===== src/rtl/enc_link_arbiter_if.sv =====
// Requester lanes and encoder-side symbol port of the link arbiter.
// The slave modport is the arbiter's view; master is the requesters/encoder side.
interface enc_link_arbiter_if #(
  parameter int NREQ = 4
) ();
  localparam int IDW = $clog2(NREQ);

  logic [NREQ-1:0]   req_valid;
  logic [8*NREQ-1:0] req_data;
  logic [NREQ-1:0]   req_last;
  logic [NREQ-1:0]   req_ready;
  logic              enc_ready;
  logic              enc_push;
  logic [8:0]        enc_data;
  logic              enc_start;
  logic [IDW-1:0]    grant_id;
  logic              busy;
  logic              trunc;

  modport master (
    output req_valid, req_data, req_last, enc_ready,
    input  req_ready, enc_push, enc_data, enc_start, grant_id, busy, trunc
  );

  modport slave (
    input  req_valid, req_data, req_last, enc_ready,
    output req_ready, enc_push, enc_data, enc_start, grant_id, busy, trunc
  );
endinterface


===== src/rtl/enc_link_arbiter.sv =====
// Round-robin packet arbiter in front of the 8b/10b encoder: per grant it sends a
// four-symbol K28.1 preamble, the payload bytes, then idles for the encoder trailer.
module enc_link_arbiter #(
  parameter int NREQ   = 4,
  parameter int MAXLEN = 64,
  parameter int GAP    = 6
) (
  input logic             clk,
  input logic             reset,
  enc_link_arbiter_if.slave bus
);
  localparam int IDW = $clog2(NREQ);
  localparam int IW1 = IDW + 1;
  localparam int BW  = $clog2(MAXLEN + 1);
  localparam logic [8:0] K28_1 = 9'h13C;

  typedef enum logic [1:0] {S_IDLE, S_PRE, S_DATA, S_GAP} state_t;

  state_t          state_q, state_d;
  logic [IDW-1:0]  rr_q, rr_d;
  logic [IDW-1:0]  grant_id_q, grant_id_d;
  logic [1:0]      pcnt_q, pcnt_d;
  logic [BW-1:0]   bcnt_q, bcnt_d;
  logic [3:0]      gcnt_q, gcnt_d;
  logic            enc_push_q, enc_push_d;
  logic            enc_start_q, enc_start_d;
  logic [8:0]      enc_data_q, enc_data_d;
  logic            busy_q, busy_d;
  logic            trunc_q, trunc_d;

  logic [IDW-1:0]  pick;
  logic            found;
  logic [IW1-1:0]  cand;
  logic [IW1-1:0]  g_inc;
  logic [BW-1:0]   bcnt_inc;
  logic [NREQ-1:0] req_ready;
  logic            xfer;
  logic            last_byte;
  logic            at_max;

  // Scan offsets from high to low so the smallest offset from rr is what remains.
  always_comb begin
    found = 1'b0;
    pick  = '0;
    cand  = '0;
    for (int k = NREQ - 1; k >= 0; k--) begin
      cand = {1'b0, rr_q} + IW1'(k);
      if (cand >= IW1'(NREQ)) begin
        cand = cand - IW1'(NREQ);
      end
      if (bus.req_valid[cand[IDW-1:0]]) begin
        found = 1'b1;
        pick  = cand[IDW-1:0];
      end
    end
  end

  always_comb begin
    req_ready = '0;
    if (state_q == S_DATA && bus.enc_ready) begin
      req_ready[grant_id_q] = 1'b1;
    end
  end

  assign xfer      = bus.req_valid[grant_id_q] & req_ready[grant_id_q];
  assign last_byte = bus.req_last[grant_id_q];
  assign bcnt_inc  = bcnt_q + 1'b1;
  assign at_max    = (bcnt_inc == BW'(MAXLEN));
  assign g_inc     = {1'b0, grant_id_q} + 1'b1;

  always_comb begin
    state_d     = state_q;
    rr_d        = rr_q;
    grant_id_d  = grant_id_q;
    pcnt_d      = pcnt_q;
    bcnt_d      = bcnt_q;
    gcnt_d      = gcnt_q;
    enc_push_d  = 1'b0;
    enc_start_d = 1'b0;
    enc_data_d  = '0;
    trunc_d     = 1'b0;
    case (state_q)
      S_IDLE: begin
        if (found) begin
          grant_id_d = pick;
          pcnt_d     = '0;
          bcnt_d     = '0;
          state_d    = S_PRE;
        end
      end
      S_PRE: begin
        if (bus.enc_ready) begin
          enc_push_d  = 1'b1;
          enc_data_d  = K28_1;
          enc_start_d = (pcnt_q == 2'd0);
          pcnt_d      = pcnt_q + 2'd1;
          if (pcnt_q == 2'd3) begin
            state_d = S_DATA;
          end
        end
      end
      S_DATA: begin
        if (xfer) begin
          enc_push_d = 1'b1;
          enc_data_d = {1'b0, bus.req_data[8*grant_id_q +: 8]};
          bcnt_d     = bcnt_inc;
          // A cut packet leaves the rest of the lane's bytes for a later grant.
          if (last_byte || at_max) begin
            trunc_d = ~last_byte;
            rr_d    = (g_inc == IW1'(NREQ)) ? '0 : g_inc[IDW-1:0];
            gcnt_d  = '0;
            state_d = S_GAP;
          end
        end
      end
      S_GAP: begin
        gcnt_d = gcnt_q + 4'd1;
        if (gcnt_q == 4'(GAP - 1)) begin
          state_d = S_IDLE;
        end
      end
      default: state_d = S_IDLE;
    endcase
    busy_d = (state_d != S_IDLE);
  end

  always_ff @(posedge clk or posedge reset) begin
    if (reset) begin
      state_q     <= S_IDLE;
      rr_q        <= '0;
      grant_id_q  <= '0;
      pcnt_q      <= '0;
      bcnt_q      <= '0;
      gcnt_q      <= '0;
      enc_push_q  <= 1'b0;
      enc_start_q <= 1'b0;
      enc_data_q  <= '0;
      busy_q      <= 1'b0;
      trunc_q     <= 1'b0;
    end else begin
      state_q     <= state_d;
      rr_q        <= rr_d;
      grant_id_q  <= grant_id_d;
      pcnt_q      <= pcnt_d;
      bcnt_q      <= bcnt_d;
      gcnt_q      <= gcnt_d;
      enc_push_q  <= enc_push_d;
      enc_start_q <= enc_start_d;
      enc_data_q  <= enc_data_d;
      busy_q      <= busy_d;
      trunc_q     <= trunc_d;
    end
  end

  assign bus.req_ready = req_ready;
  assign bus.enc_push  = enc_push_q;
  assign bus.enc_data  = enc_data_q;
  assign bus.enc_start = enc_start_q;
  assign bus.grant_id  = grant_id_q;
  assign bus.busy      = busy_q;
  assign bus.trunc     = trunc_q;
endmodule

===== src/flat_wrapper.sv =====
// flat-port wrapper written by rule: the top's interface ports become plain ports
module enc_link_arbiter_flat 
#(
  parameter int NREQ   = 4,
  parameter int MAXLEN = 64,
  parameter int GAP    = 6
)
  (clk, reset, bus_req_valid, bus_req_data, bus_req_last, bus_enc_ready, bus_req_ready, bus_enc_push, bus_enc_data, bus_enc_start, bus_grant_id, bus_busy, bus_trunc);
  enc_link_arbiter_if #(.NREQ(NREQ)) bus_i ();
  input logic clk;
  input logic reset;
  input wire logic [$bits(bus_i.req_valid)-1:0] bus_req_valid;
  input wire logic [$bits(bus_i.req_data)-1:0] bus_req_data;
  input wire logic [$bits(bus_i.req_last)-1:0] bus_req_last;
  input wire logic [$bits(bus_i.enc_ready)-1:0] bus_enc_ready;
  output wire logic [$bits(bus_i.req_ready)-1:0] bus_req_ready;
  output wire logic [$bits(bus_i.enc_push)-1:0] bus_enc_push;
  output wire logic [$bits(bus_i.enc_data)-1:0] bus_enc_data;
  output wire logic [$bits(bus_i.enc_start)-1:0] bus_enc_start;
  output wire logic [$bits(bus_i.grant_id)-1:0] bus_grant_id;
  output wire logic [$bits(bus_i.busy)-1:0] bus_busy;
  output wire logic [$bits(bus_i.trunc)-1:0] bus_trunc;
  assign bus_i.req_valid = bus_req_valid;
  assign bus_i.req_data = bus_req_data;
  assign bus_i.req_last = bus_req_last;
  assign bus_i.enc_ready = bus_enc_ready;
  assign bus_req_ready = bus_i.req_ready;
  assign bus_enc_push = bus_i.enc_push;
  assign bus_enc_data = bus_i.enc_data;
  assign bus_enc_start = bus_i.enc_start;
  assign bus_grant_id = bus_i.grant_id;
  assign bus_busy = bus_i.busy;
  assign bus_trunc = bus_i.trunc;
  enc_link_arbiter #(.NREQ(NREQ), .MAXLEN(MAXLEN), .GAP(GAP)) u_core (.clk(clk), .reset(reset), .bus(bus_i));
endmodule

===== config.mk =====
export PLATFORM = ihp-sg13g2
export DESIGN_NAME = enc_link_arbiter_flat
export DESIGN_NICKNAME = d
export VERILOG_FILES = /design/src/rtl/enc_link_arbiter_if.sv /design/src/rtl/enc_link_arbiter.sv /design/src/flat_wrapper.sv
export SDC_FILE = /design/constraint.sdc
export NUM_CORES = 1
export LEC_CHECK = 0
export BUFFER_PORTS_ARGS = -buffer_cell sg13g2_buf_4
export CAP_MARGIN = 5
export CORE_MARGIN = 17
export CORE_UTILIZATION = 38
export DETAILED_ROUTE_END_ITERATION = 12
export HOLD_SLACK_MARGIN = 0.1
export PLACE_DENSITY = 0.63
export SYNTH_ARGS = -nofsm -noshare
export SYNTH_HDL_FRONTEND = slang
export SYNTH_SLANG_ARGS = --single-unit

===== constraint.sdc =====
create_clock -name clk -period 1.3 [get_ports clk]
set_clock_uncertainty 0.05 [all_clocks]
set_input_delay 0.065 -clock clk [delete_from_list [all_inputs] [get_ports clk]]
set_output_delay 0.065 -clock clk [all_outputs]
set_load 0.005 [all_outputs]

Word-level counts from Yosys, hierarchy flattened
Cells that the tools add are included.
{ "op_classes": {"n_addsub": 11, "order_cmp": 10, "eq_ne": 11, "n_shift": 1, "n_mux": 57, "n_bitwise": 2, "reduce_logical": 14} }
{ "ops": {"columns": ["cell", "count"], "rows": [
  ["2-bit 2-to-1 mux", 17],
  ["32-bit by 6-bit indexed part select with 8-bit output", 1],
  ["1-bit 2-to-1 mux", 19],
  ["9-bit one-hot mux with 2 select lines", 1],
  ["2-bit by 3-bit less-than comparator with 1-bit output, second input constant", 5],
  ["1-bit binary-select mux with 2-bit select", 7],
  ["7-bit 2-to-1 mux", 2],
  ["7-bit one-hot mux with 2 select lines", 1],
  ["4-bit 2-to-1 mux", 3],
  ["3-bit AND reduction", 4],
  ["3-bit >= comparator, second input constant", 3],
  ["9-bit 2-to-1 mux", 1],
  ["8-bit 2-to-1 mux", 1],
  ["2-bit one-hot mux with 4 select lines", 1],
  ["4-bit one-hot mux with 2 select lines", 1],
  ["2-bit nonzero test", 4],
  ["2-bit by 1-bit subtractor with 2-bit output, second input constant", 4],
  ["7-bit by 1-bit adder with 7-bit output, second input constant", 1],
  ["7-bit == test, second input constant", 1],
  ["2-bit by 1-bit adder with 3-bit output, second input constant", 2],
  ["2-bit by 2-bit adder with 3-bit output, second input constant", 2],
  ["2-bit == test, second input constant", 3],
  ["4-bit by 1-bit adder with 4-bit output, second input constant", 1],
  ["4-bit by 3-bit == test with 1-bit output, second input constant", 1],
  ["16 further kinds", 20]
]} }
{ "totals": {"ff_bits": 32, "in_bits": 43, "output_inout_bits": 19} }

Depth between registers and ports, before layout
Gate-level depths: netlist of run 1.
{ "logic_depth": {"word_depth": 12, "mapped_depth": 6} }

Worst setup path after synthesis of run 1
Ideal clock, no wire load.
{ "synth_path": {"path_kind": "reg-to-reg", "startpoint": "register u_core.grant_id_q[1], in the netlist u_core.bus.grant_id[1]", "endpoint": "register u_core.rr_q[0]", "arrival_time_ps": 979, "path_slack_ps": 149, "path_stages_with_launch": 5, "path_buffers": 1, "cell_sequence": "dfrbpq_1 buf_4 mux4_1 o21ai_1 mux2_1"} }
{ "synth_via": {"elab_chain_len": 9, "elab_cells_between_ends": 18, "classes_between": "add/sub (1); order compare (2); eq/ne (1); mux (10); bitwise (1); reduce/logical (3)"} }
{ "synth_rtl": {"columns": ["element", "line", "text"], "rows": [
  ["start: declaration", "enc_link_arbiter.sv:21", "logic [IDW-1:0] grant_id_q, grant_id_d;"],
  ["start signal: assignment", "enc_link_arbiter.sv:143", "grant_id_q <= grant_id_d;"],
  ["2-bit by 3-bit less-than comparator with 1-bit output (implied by the code) or 2-bit by 1-bit >= comparator with 1-bit output (tied branches)", "enc_link_arbiter.sv:61", "req_ready[grant_id_q] = 1'b1;"],
  ["1-bit logical AND (implied by the code)", "enc_link_arbiter.sv:61", null],
  ["1-bit 2-to-1 mux (implied by the code)", "enc_link_arbiter.sv:61", null],
  ["1-bit demux with 2-bit select", "enc_link_arbiter.sv:61", null],
  ["4-bit 2-to-1 mux", "enc_link_arbiter.sv:60", "if (state_q == S_DATA && bus.enc_ready) begin"],
  ["1-bit binary-select mux with 2-bit select", "enc_link_arbiter.sv:65", "assign xfer = bus.req_valid[grant_id_q] & req_ready[grant_id_q];"],
  ["1-bit 2-to-1 mux (implied by the code)", "enc_link_arbiter.sv:65", null],
  ["1-bit AND", "enc_link_arbiter.sv:65", null],
  ["3-bit AND reduction (no source line)", null, null],
  ["end signal: assignment", "enc_link_arbiter.sv:142", "rr_q <= rr_d;"],
  ["end: declaration", "enc_link_arbiter.sv:20", "logic [IDW-1:0] rr_q, rr_d;"]
]} }
Parallel ways exist; a longest one is shown, timed or not. The select of a mux whose other input is x is not followed.
A chain may end at the register's enable or synchronous reset.

Worst setup path in the final report of run 1
{ "layout_path": {"startpoint": "input port bus_enc_ready", "endpoint": "output port bus_req_ready[3]"} }
{ "layout_via": {"elab_chain_len": 2} }
{ "layout_rtl": {"columns": ["element", "line", "text"], "rows": [
  ["start: declaration", "flat_wrapper.sv:15", "input wire logic [$bits(bus_i.enc_ready)-1:0] bus_enc_ready;"],
  ["1-bit logical AND", "enc_link_arbiter.sv:60", null],
  ["4-bit 2-to-1 mux", "enc_link_arbiter.sv:60", null],
  ["end: declaration", "flat_wrapper.sv:16", "output wire logic [$bits(bus_i.req_ready)-1:0] bus_req_ready;"]
]} }
Every way passes these cells.

==> results of run 1 <==
## worst max-delay path, stage by stage
cell and delay [ps]:
dlygate4sd3_1 360, buf_4 110, nand3b_1 150, buf_1 140, nor3_1 150, buf_4 140
## state kept, by name, indices dropped and copies added (netlist names)
name                  flops
u_core.bcnt_q             7
u_core.bus.grant_id       2
u_core.bus.enc_data       9
u_core.bus.trunc          1
u_core.pcnt_q             2
u_core.bus.enc_push       1
u_core.gcnt_q             4
u_core.rr_q               2
u_core.bus.enc_start      1
u_core.state_q            2
u_core.bus.busy           1
## cell families after synthesis
family          Yosys count
flops                    32
simple gates             64
xor+xnor                  2
mux                      13
compound gates           32
buf+inv                  18
## repair_timing
| action | CTS | global route |
|---|---|---|
| hold buffers | 5 | 2 |
| resized for setup | 2 | 3 |
| endpoints found under the hold margin | 5 | 1 |
| setup buffers | 0 | 2 |
| pin swaps | 0 | 1 |
| endpoints found under the setup margin | 2 | 5 |
## metrics by stage
step / hold WS (ps) / instance area [um^2]
floorplan: 136 / 3110
global placement: 227 / 4060
detailed placement: 232 / 4060
CTS: 107 / 4280
global route: 104 / 4340
finish: 126 / 4340
## how the worst max path moves through the flow
stage                      startpoint                to  slack [ps]  depth (start not counted)
3_3_place_gp   u_core.bus.grant_id[1]    u_core.rr_q[1]         120                          3
5_1_grt        u_core.bus.grant_id[0]  bus_req_ready[3]          -7                          5
4_1_cts        u_core.bus.grant_id[0]  bus_req_ready[3]          30                          5
3_5_place_dp   u_core.bus.grant_id[1]    u_core.rr_q[1]          60                          3
6_report                bus_enc_ready  bus_req_ready[3]          70                          6
2_1_floorplan  u_core.bus.grant_id[1]    u_core.rr_q[0]         150                          4
## layout make-up
| cell class | instances | area (um^2) | share of cell area |
|---|---|---|---|
| Multi-Input combinational cell | 111 | 1400 | 0.323 |
| Timing Repair Buffer | 89 | 1180 | 0.272 |
| Clock buffer | 9 | 131 | 0.0301 |
| Sequential cell | 32 | 1570 | 0.361 |
| Inverter | 11 | 59.9 | 0.0138 |
## cells in the final DEF, fill, tap and decap left out, types with 3 or more instances in the layout
| master | netlist | routed |
|---|---|---|
| mux4_1 | 10 | 10 |
| inv_1 | 11 | 11 |
| dfrbpq_1 | 32 | 32 |
| a21o_1 | 8 | 8 |
| and2_1 | 9 | 9 |
| nand3b_1 | 5 | 5 |
| nand2_1 | 5 | 5 |
| nor2_1 | 6 | 6 |
| nand3_1 | 8 | 8 |
| dlygate4sd3_1 | 0 | 7 |
| nor3_1 | 6 | 6 |
| buf_2 | 2 | 3 |
| nor2b_1 | 5 | 5 |
| mux2_1 | 3 | 3 |
| o21ai_1 | 15 | 15 |
| a21oi_1 | 7 | 7 |
| buf_4 | 1 | 71 |
| nand2b_1 | 4 | 4 |
| buf_1 | 3 | 16 |
| nand4_1 | 8 | 8 |
## metal layers
metal   share of wire  vias up  global-route usage
Metal1              -      805                   -
Metal2           0.65      723               0.189
Metal3           0.33       26              0.0800
Metal4          0.021        0                   0
Metal5              0        -                   0
## power by group
| group | total (W) | internal [W] | switching (W) |
|---|---|---|---|
| registers | 0.00191 | 0.00174 | 0.000167 |
| logic | 0.00122 | 0.000756 | 0.000467 |
| clock network | 0.000469 | 0.000252 | 0.000216 |
| total | 0.00360 | 0.00275 | 0.000850 |
==> flow_summary_export.csv, run 1 <==
group,metric,value,unit
status,status,"completed",
power,p_leak,250,nW
cells_and_area,fillers,417,
global_routing,grt_first_pass_wirelength,10.6,mm
cells_and_area,utilization,0.557,
clocking,root_buffer,"buf_4",
logic_synthesis,syn-num-nets,204,
clocking,htreeDepth,3,
logic_synthesis,ys_warn_count,1,
global_routing,first_global_vias,1555,
floorplanning,die_w,124,um
detailed_routing,metal3WireLength,2.26,mm
logic_synthesis,synth_commonest_cells,"dfrbpq_1 (32), o21ai_1 (15), inv_1 (11), mux4_1 (10), and2_1 (9)",
sta,tns,0,ps
global_routing,grt.total_usage,0.0636,
logic_synthesis,synthXorXnorAreaFrac,0.00934,
logic_synthesis,synth_ff_type,"dfrbpq_1",
placed_design,place_hpwl,5.59,mm
logic_synthesis,synth_top_area_cell,"dfrbpq_1",
detailed_routing,wl_per_cell,27.4,um
hold_path,worstHoldPathCells,3,
power,irDropWorstVdd,4.14,mV
logic_synthesis,synth_mux_area_frac,0.140,
placed_design,port_buffers,61,
sta,worst_pin_slew,266,ps
critical_path,crit_required,1190,ps
power,power_density,829,nW/um^2
detailed_routing,wl_metal4,144,um
sta,worst_slack,68.6,ps
logic_synthesis,netlist.area_leader.share,0.504,
detailed_routing,via_count,1554,
critical_path,cp.arrival,1120,ps
floorplanning,ios,62,
cells_and_area,stdcell_count,252,
cells_and_area,diodes,0,
logic_synthesis,ys_types,29,
critical_path,cp-end-kind,"output pin",
floorplanning,floorplan.initialDensity,0.399,
floorplanning,rows,23,
logic_synthesis,synthTopCellsByArea,"dfrbpq_1 (50%), mux4_1 (12%), o21ai_1 (4.4%)",
power,p_total,0.00360,W
placed_design,gp_congestion,0.488,
clocking,cts_buffers,9,
sta,drv_fanout,0,
critical_path,timing.rr.start,"u_core.bus.grant_id[0]",
logic_synthesis,synth-compound-area-share,0.104,
sta,period_needed,1230,ps
logic_synthesis,synth_cells,161,
logic_synthesis,yosysMostFrequentCell,"dfrbpq_1",
clocking,cts_tree,"built",
critical_path,r2r_slack,130,ps
cells_and_area,drive_gt1_frac,0.302,
critical_path,criticalPathCategory,"in -> out",
flow_run,cap_viol_max_count,0,
cells_and_area,fin_nets,297,
placed_design,dp_cells,234,
clocking,clk_latency,220,ps
critical_path,crit_fanout,5,
global_routing,grt.overflow.total,0,
detailed_routing,viasPerCell,6.17,
detailed_routing,postRouteWirelength,6.91,mm
detailed_routing,metal2_length,4.50,mm
detailed_routing,route.detailed.drc,0,
cells_and_area,area_growth_syn_to_layout,39.7,%
clocking,clkSinkCount,32,
floorplanning,core,7800,um^2
logic_synthesis,ys_seq_area_frac,0.504,
hold_path,whs_endpoint,"u_core.bus.enc_data[7]",
logic_synthesis,syn_area_per_cell,19.3,um^2
detailed_routing,dr.pass1.iters,4,
detailed_routing,first_iter_violations,50,
clocking,cts.reportedPaths.clkPinSlew,40,ps
sta,finalHoldViolCount,0,
hold_path,min_from,"bus_req_data[7]",
floorplanning,fp.dieH,124,um
sta,fmax,812,MHz
hold_path,holdCritPathClass,"in -> reg",
floorplanning,n_tap_cell,0,
logic_synthesis,syn_area,3110,um^2
global_routing,antenna_found_initial,0,
logic_synthesis,ys_ff_latch,32,
sta,fin_crit_sh,0.947,
sta,slew_headroom,0.894,
placed_design,dpl_worst_slack,61.8,ps
floorplanning,dieArea,15500,um^2
critical_path,r2r-end,"u_core.rr_q[1]",
sta,slew_viol_final,0,
global_routing,grt_max_degree,9,
logic_synthesis,yosys.area_share.simple,0.198,
sta,finalSetupViolCount,0,
detailed_routing,antenna_left,0,
logic_synthesis,synth_comb_area_leader,"simple AND/OR/NAND/NOR gates",
clocking,clock_path_buffers,2,
critical_path,rr_worst_depth,5,
critical_path,critPathLaunchType,"input port",
No activity file was read; power rests on OpenSTA's default activity.
==> inputs of run 2 (changes only) <==
--- a/config.mk
+++ b/config.mk
@@ -12,6 +12,7 @@
 export DETAILED_ROUTE_END_ITERATION = 12
 export HOLD_SLACK_MARGIN = 0.1
 export PLACE_DENSITY = 0.63
+export RECOVER_POWER = 25
 export SYNTH_ARGS = -nofsm -noshare
 export SYNTH_HDL_FRONTEND = slang
 export SYNTH_SLANG_ARGS = --single-unit
==> flow_summary_export.csv, run 2 (synthesis results as in run 1) <==
group,metric,value,unit
global_routing,grt_max_degree,9,
cells_and_area,largest_reg_flops,9,
cells_and_area,seq_area,1570,um^2
power,power_density,829,nW/um^2
floorplanning,dieArea,15500,um^2
floorplanning,rows,23,
clocking,cts_tree,"built",
floorplanning,core,7800,um^2
detailed_routing,metal3WireLength,2.28,mm
cells_and_area,fin_nets,297,
floorplanning,ios,62,
clocking,clk_latency,220,ps
cells_and_area,final_common_cell,"buf_4",
detailed_routing,antenna_left,0,
clocking,cts_buffers,9,
power,irDropWorstVdd,4.14,mV
placed_design,gp_congestion,0.488,
clocking,cts.reportedPaths.clkPinSlew,40,ps
clocking,root_buffer,"buf_4",
global_routing,antenna_found_initial,0,
detailed_routing,dr.pass1.iters,4,
detailed_routing,metal2_length,4.46,mm
sta,worst_slack,67.6,ps
status,status,"completed",
critical_path,r2r-end,"u_core.bus.trunc",
sta,slew_headroom,0.892,
critical_path,crit_fanout,6,
sta,holdWs,126,ps
hold_path,holdCritPathClass,"in -> reg",
power,p_leak,250,nW
cells_and_area,final_cell_mix,"buf_4 (70), dfrbpq_1 (32), buf_1 (16)",
critical_path,cp.arrival,1120,ps
floorplanning,fp.dieH,124,um
critical_path,worstSetupStartpoint,"u_core.bus.grant_id[1]",
cells_and_area,area_growth_syn_to_layout,39.7,%
sta,finalHoldViolCount,0,
detailed_routing,route.detailed.drc,0,
global_routing,grt_first_pass_wirelength,10.6,mm
sta,slew_viol_final,0,
hold_path,min_from,"bus_req_data[7]",
floorplanning,die_w,124,um
sta,worst_pin_slew,272,ps
detailed_routing,postRouteWirelength,6.91,mm
critical_path,crit_required,1190,ps
cells_and_area,drive_gt1_frac,0.298,
critical_path,criticalPathCategory,"reg -> out",
global_routing,first_global_vias,1555,
floorplanning,n_tap_cell,0,
cells_and_area,fillers,417,
detailed_routing,wl_per_cell,27.4,um
sta,fin_crit_sh,0.948,
sta,drv_fanout,0,
sta,period_needed,1230,ps
cells_and_area,diodes,0,
clocking,htreeDepth,3,
critical_path,timing.rr.start,"u_core.state_q[1]",
clocking,clkSinkCount,32,
placed_design,port_buffers,61,
sta,fmax,811,MHz
detailed_routing,wl_metal4,177,um
global_routing,grt.overflow.total,0,
cells_and_area,multi_input_area,1400,um^2
critical_path,r2r_slack,130,ps
global_routing,grt.total_usage,0.0636,
placed_design,place_hpwl,5.59,mm
flow_run,cap_viol_max_count,0,
clocking,clock_path_buffers,2,
placed_design,dpl_worst_slack,61.8,ps
critical_path,rr_worst_depth,4,
detailed_routing,viasPerCell,6.14,
sta,finalSetupViolCount,0,
detailed_routing,via_count,1547,
critical_path,critPathLaunchType,"flop",
detailed_routing,first_iter_violations,43,
critical_path,crit_end,"bus_req_ready[3]",
critical_path,cp-end-kind,"output pin",
floorplanning,floorplan.initialDensity,0.399,
run 2: cell types whose count changed in the layout (fill, tap and decap cells not counted):
cell           previous run  this run
dlygate4sd2_1             0         1
buf_4                    71        70
run 2: final cells by class:
cell class | count | area share
Inverter | 11 | 0.0138
Clock buffer | 9 | 0.0301
Timing Repair Buffer | 89 | 0.272
Multi-Input combinational cell | 111 | 0.323
Sequential cell | 32 | 0.361
run 2: per-stage QoR:
stage | std cells | total power [W] | utilization | area (um^2) | TNS [ps]
2_1_floorplan | 161 | 0.00270 | - | 3110 | 0
3_3_place_gp | 234 | 0.00306 | 0.520 | 4060 | 0
3_5_place_dp | 234 | 0.00310 | 0.520 | 4060 | 0
4_1_cts | 248 | 0.00360 | 0.548 | 4280 | 0
5_1_grt | 252 | 0.00379 | 0.557 | 4340 | -6.78
6_report | 252 | 0.00360 | 0.557 | 4340 | 0
run 2: critical path, cell delays in order (launching register included):
cell,delay (ps)
dfrbpq_1,220
buf_1,140
buf_2,170
inv_1,80
nor3_1,160
buf_4,140
run 2: power by group:
group / switching, W / internal, W / total (W)
clock network: 0.000213 / 0.000252 / 0.000466
registers: 0.000167 / 0.00174 / 0.00191
logic: 0.000469 / 0.000755 / 0.00122
total: 0.000849 / 0.00275 / 0.00360
run 2: timing repair:
action	CTS	global route
gates resized for setup	2	3
hold endpoints to repair	5	1
pin swaps	0	1
hold buffers	5	2
setup endpoints to repair	2	5
setup buffers	0	2
run 2: worst min path at each step:
stage,endpoint,slack (ps),depth (start not counted)
after floorplan,u_core.state_q[1],140,2
after global placement,u_core.state_q[1],230,3
after detailed placement,u_core.state_q[1],230,3
after CTS,u_core.bus.enc_data[1],110,3
after global routing,u_core.bus.enc_data[1],100,3
final,u_core.bus.enc_data[7],130,3
run 2: routing by layer:
layer | vias to the layer above | share of wire | global-route usage
Metal3 | 30 | 0.33 | 0.0800
Metal1 | 806 | - | -
Metal5 | - | 0 | 0
Metal4 | 0 | 0.026 | 0
Metal2 | 711 | 0.65 | 0.189
==> inputs of run 3 (changes only) <==
==> constraint.sdc (replaced) <==
create_clock -name clk -period 1.5 [get_ports clk]
set_clock_uncertainty 0.05 [all_clocks]
set_input_delay 0.075 -clock clk [delete_from_list [all_inputs] [get_ports clk]]
set_output_delay 0.075 -clock clk [all_outputs]
set_load 0.005 [all_outputs]
==> flow_summary_export.csv, run 3 (synthesis results as in run 1) <==
group,metric,value,unit
critical_path,critPathLaunchType,"input port",
power,irDropWorstVdd,7.04,mV
clocking,cts_buffers,9,
placed_design,dpl_worst_slack,221,ps
sta,fmax,709,MHz
power,p_leak,252,nW
critical_path,crit_fanout,6,
cells_and_area,stdcell_count,246,
detailed_routing,metal3WireLength,2.34,mm
cells_and_area,seq_area,1570,um^2
power,pwr-share-clk,0.130,
power,power_frac_seq,0.528,
detailed_routing,wl_metal4,83,um
sta,rsz0062_at_grt,"false",
critical_path,criticalPathCategory,"in -> reg",
global_routing,grt_use_metal4,0,
floorplanning,ios,62,
status,status,"completed",
sta,slew_headroom,0.847,
sta,worst_slack,89.2,ps
power,power_density,732,nW/um^2
power,switching_share,0.241,
global_routing,grt.busiest_layer,"Metal2",
sta,finalSetupViolCount,0,
floorplanning,dieArea,15500,um^2
cells_and_area,diodes,0,
power,internal-power,0.00237,W
detailed_routing,postRouteWirelength,7.09,mm
global_routing,grt.total_usage,0.0650,
sta,finalHoldViolCount,0,
clocking,cts.reportedPaths.clkPinSlew,40,ps
power,switchingPower,0.000752,W
detailed_routing,antenna_left,0,
floorplanning,rows,23,
clocking,root_buffer,"buf_4",
global_routing,antenna_found_initial,0,
hold_path,holdCritPathClass,"in -> reg",
global_routing,gr-usage-metal2,0.197,
clocking,clk_latency,220,ps
global_routing,grt.overflow.total,0,
floorplanning,core,7800,um^2
critical_path,path_cells,"dlygate4sd3_1 -> buf_4 -> nor4_1 -> nand2b_2 -> nand2_1 -> o21ai_1 -> dlygate4sd3_1",
detailed_routing,route.detailed.drc,0,
placed_design,port_buffers,61,
placed_design,gp_congestion,0.484,
sta,drv_fanout,0,
global_routing,grt_max_degree,9,
cells_and_area,largest_reg_flops,9,
global_routing,gr-usage-metal3,0.0791,
critical_path,crit_required,1550,ps
floorplanning,fp.dieH,124,um
power,p_total,0.00312,W
critical_path,cp_slowest_stage_delay,390,ps
floorplanning,die_w,124,um
detailed_routing,viasPerCell,6.17,
cells_and_area,multi_input_area,1410,um^2
cells_and_area,fillers,432,
cells_and_area,final_cell_mix,"buf_4 (65), dfrbpq_1 (32), o21ai_1 (15)",
sta,period_needed,1410,ps
cells_and_area,area_growth_syn_to_layout,37.2,%
floorplanning,floorplan.initialDensity,0.399,
clocking,clock_path_buffers,2,
critical_path,cp.arrival,1460,ps
clocking,clkSinkCount,32,
clocking,htreeDepth,3,
sta,fin_crit_sh,0.941,
flow_run,cap_viol_max_count,0,
cells_and_area,drive_gt1_frac,0.289,
placed_design,place_hpwl,5.82,mm
power,combPwrFrac,0.341,
detailed_routing,metal2_length,4.66,mm
detailed_routing,dr.pass1.iters,4,
cells_and_area,final_common_cell,"buf_4",
sta,worst_pin_slew,383,ps
detailed_routing,wl_per_cell,28.8,um
detailed_routing,via_count,1517,
detailed_routing,first_iter_violations,56,
global_routing,grt_first_pass_wirelength,10.9,mm
floorplanning,n_tap_cell,0,
global_routing,first_global_vias,1560,
sta,slew_viol_final,0,
placed_design,dp_cells,230,
critical_path,cp_common_cell,"dlygate4sd3_1",
clocking,cts_tree,"built",
critical_path,critPathSlowestCell,"dlygate4sd3_1",
cells_and_area,fin_nets,291,
sta,tns,0,ps
critical_path,cp-end-kind,"flop",
cells_and_area,utilization,0.547,
## run 3: cell types whose count changed in the layout (fill, tap and decap cells not counted)
cell / before / now
dlygate4sd2_1: 1 / 5
buf_4: 70 / 65
dlygate4sd3_1: 7 / 5
nand2b_1: 4 / 3
nor2b_1: 5 / 4
buf_8: 1 / 0
nand2b_2: 0 / 1
nor2b_2: 1 / 2
buf_1: 16 / 14
## run 3: worst paths after layout
| check | from | end | slack, ps | cells after the start |
|---|---|---|---|---|
| max reg2reg | u_core.state_q[0] | u_core.bus.grant_id[1] | 130 | 6 |
| max in group asynchronous | reset | u_core.bus.enc_data[7] | 690 | 4 |
| min reg2reg | u_core.pcnt_q[1] | u_core.bus.enc_start | 260 | 1 |
| min in group asynchronous | reset | u_core.bcnt_q[0] | 300 | 2 |
| max | bus_req_valid[0] | u_core.bus.grant_id[1] | 90 | 7 |
| min | bus_req_last[2] | u_core.bus.trunc | 130 | 3 |
## run 3: final cells by class
class | count | share of cell area
clock buffers | 9 | 0.0306
inverters | 11 | 0.0140
multi-input cells | 111 | 0.331
flip-flops and latches | 32 | 0.367
repair buffers | 83 | 0.257
## run 3: through the flow
| step | instance area, um^2 | hold WS, ps |
|---|---|---|
| finish | 4270 | 131 |
| global route | 4270 | 135 |
| CTS | 4240 | 127 |
| floorplan | 3110 | 146 |
| detailed placement | 4030 | 243 |
| global placement | 4030 | 238 |
## run 3: power groups by stage
stage | clock [W] | combinational, W | sequential (W)
2_1_floorplan | 0 | 0.000712 | 0.00163
3_3_place_gp | 0 | 0.000995 | 0.00165
3_5_place_dp | 0 | 0.00103 | 0.00166
4_1_cts | 0.000421 | 0.00106 | 0.00165
5_1_grt | 0.000449 | 0.00115 | 0.00167
6_report | 0.000407 | 0.00107 | 0.00165
## run 3: timing repair
item | 4_1_cts | 5_1_grt
hold buffers | 5 | 0
setup buffers | 0 | 2
setup endpoints to repair | 0 | 3
endpoints found under the hold margin | 6 | 0
resized for setup | 0 | 4
## run 3: critical path: cells and delay by family
kind	cells	cell delay, ps
compound gates	1	50
buf+inv	3	840
simple gates	3	490
## run 3: routing by layer
metal,vias to the layer above,part of all wire
Metal1,792,-
Metal2,708,0.66
Metal3,17,0.33
Metal4,0,0.012
Metal5,-,0
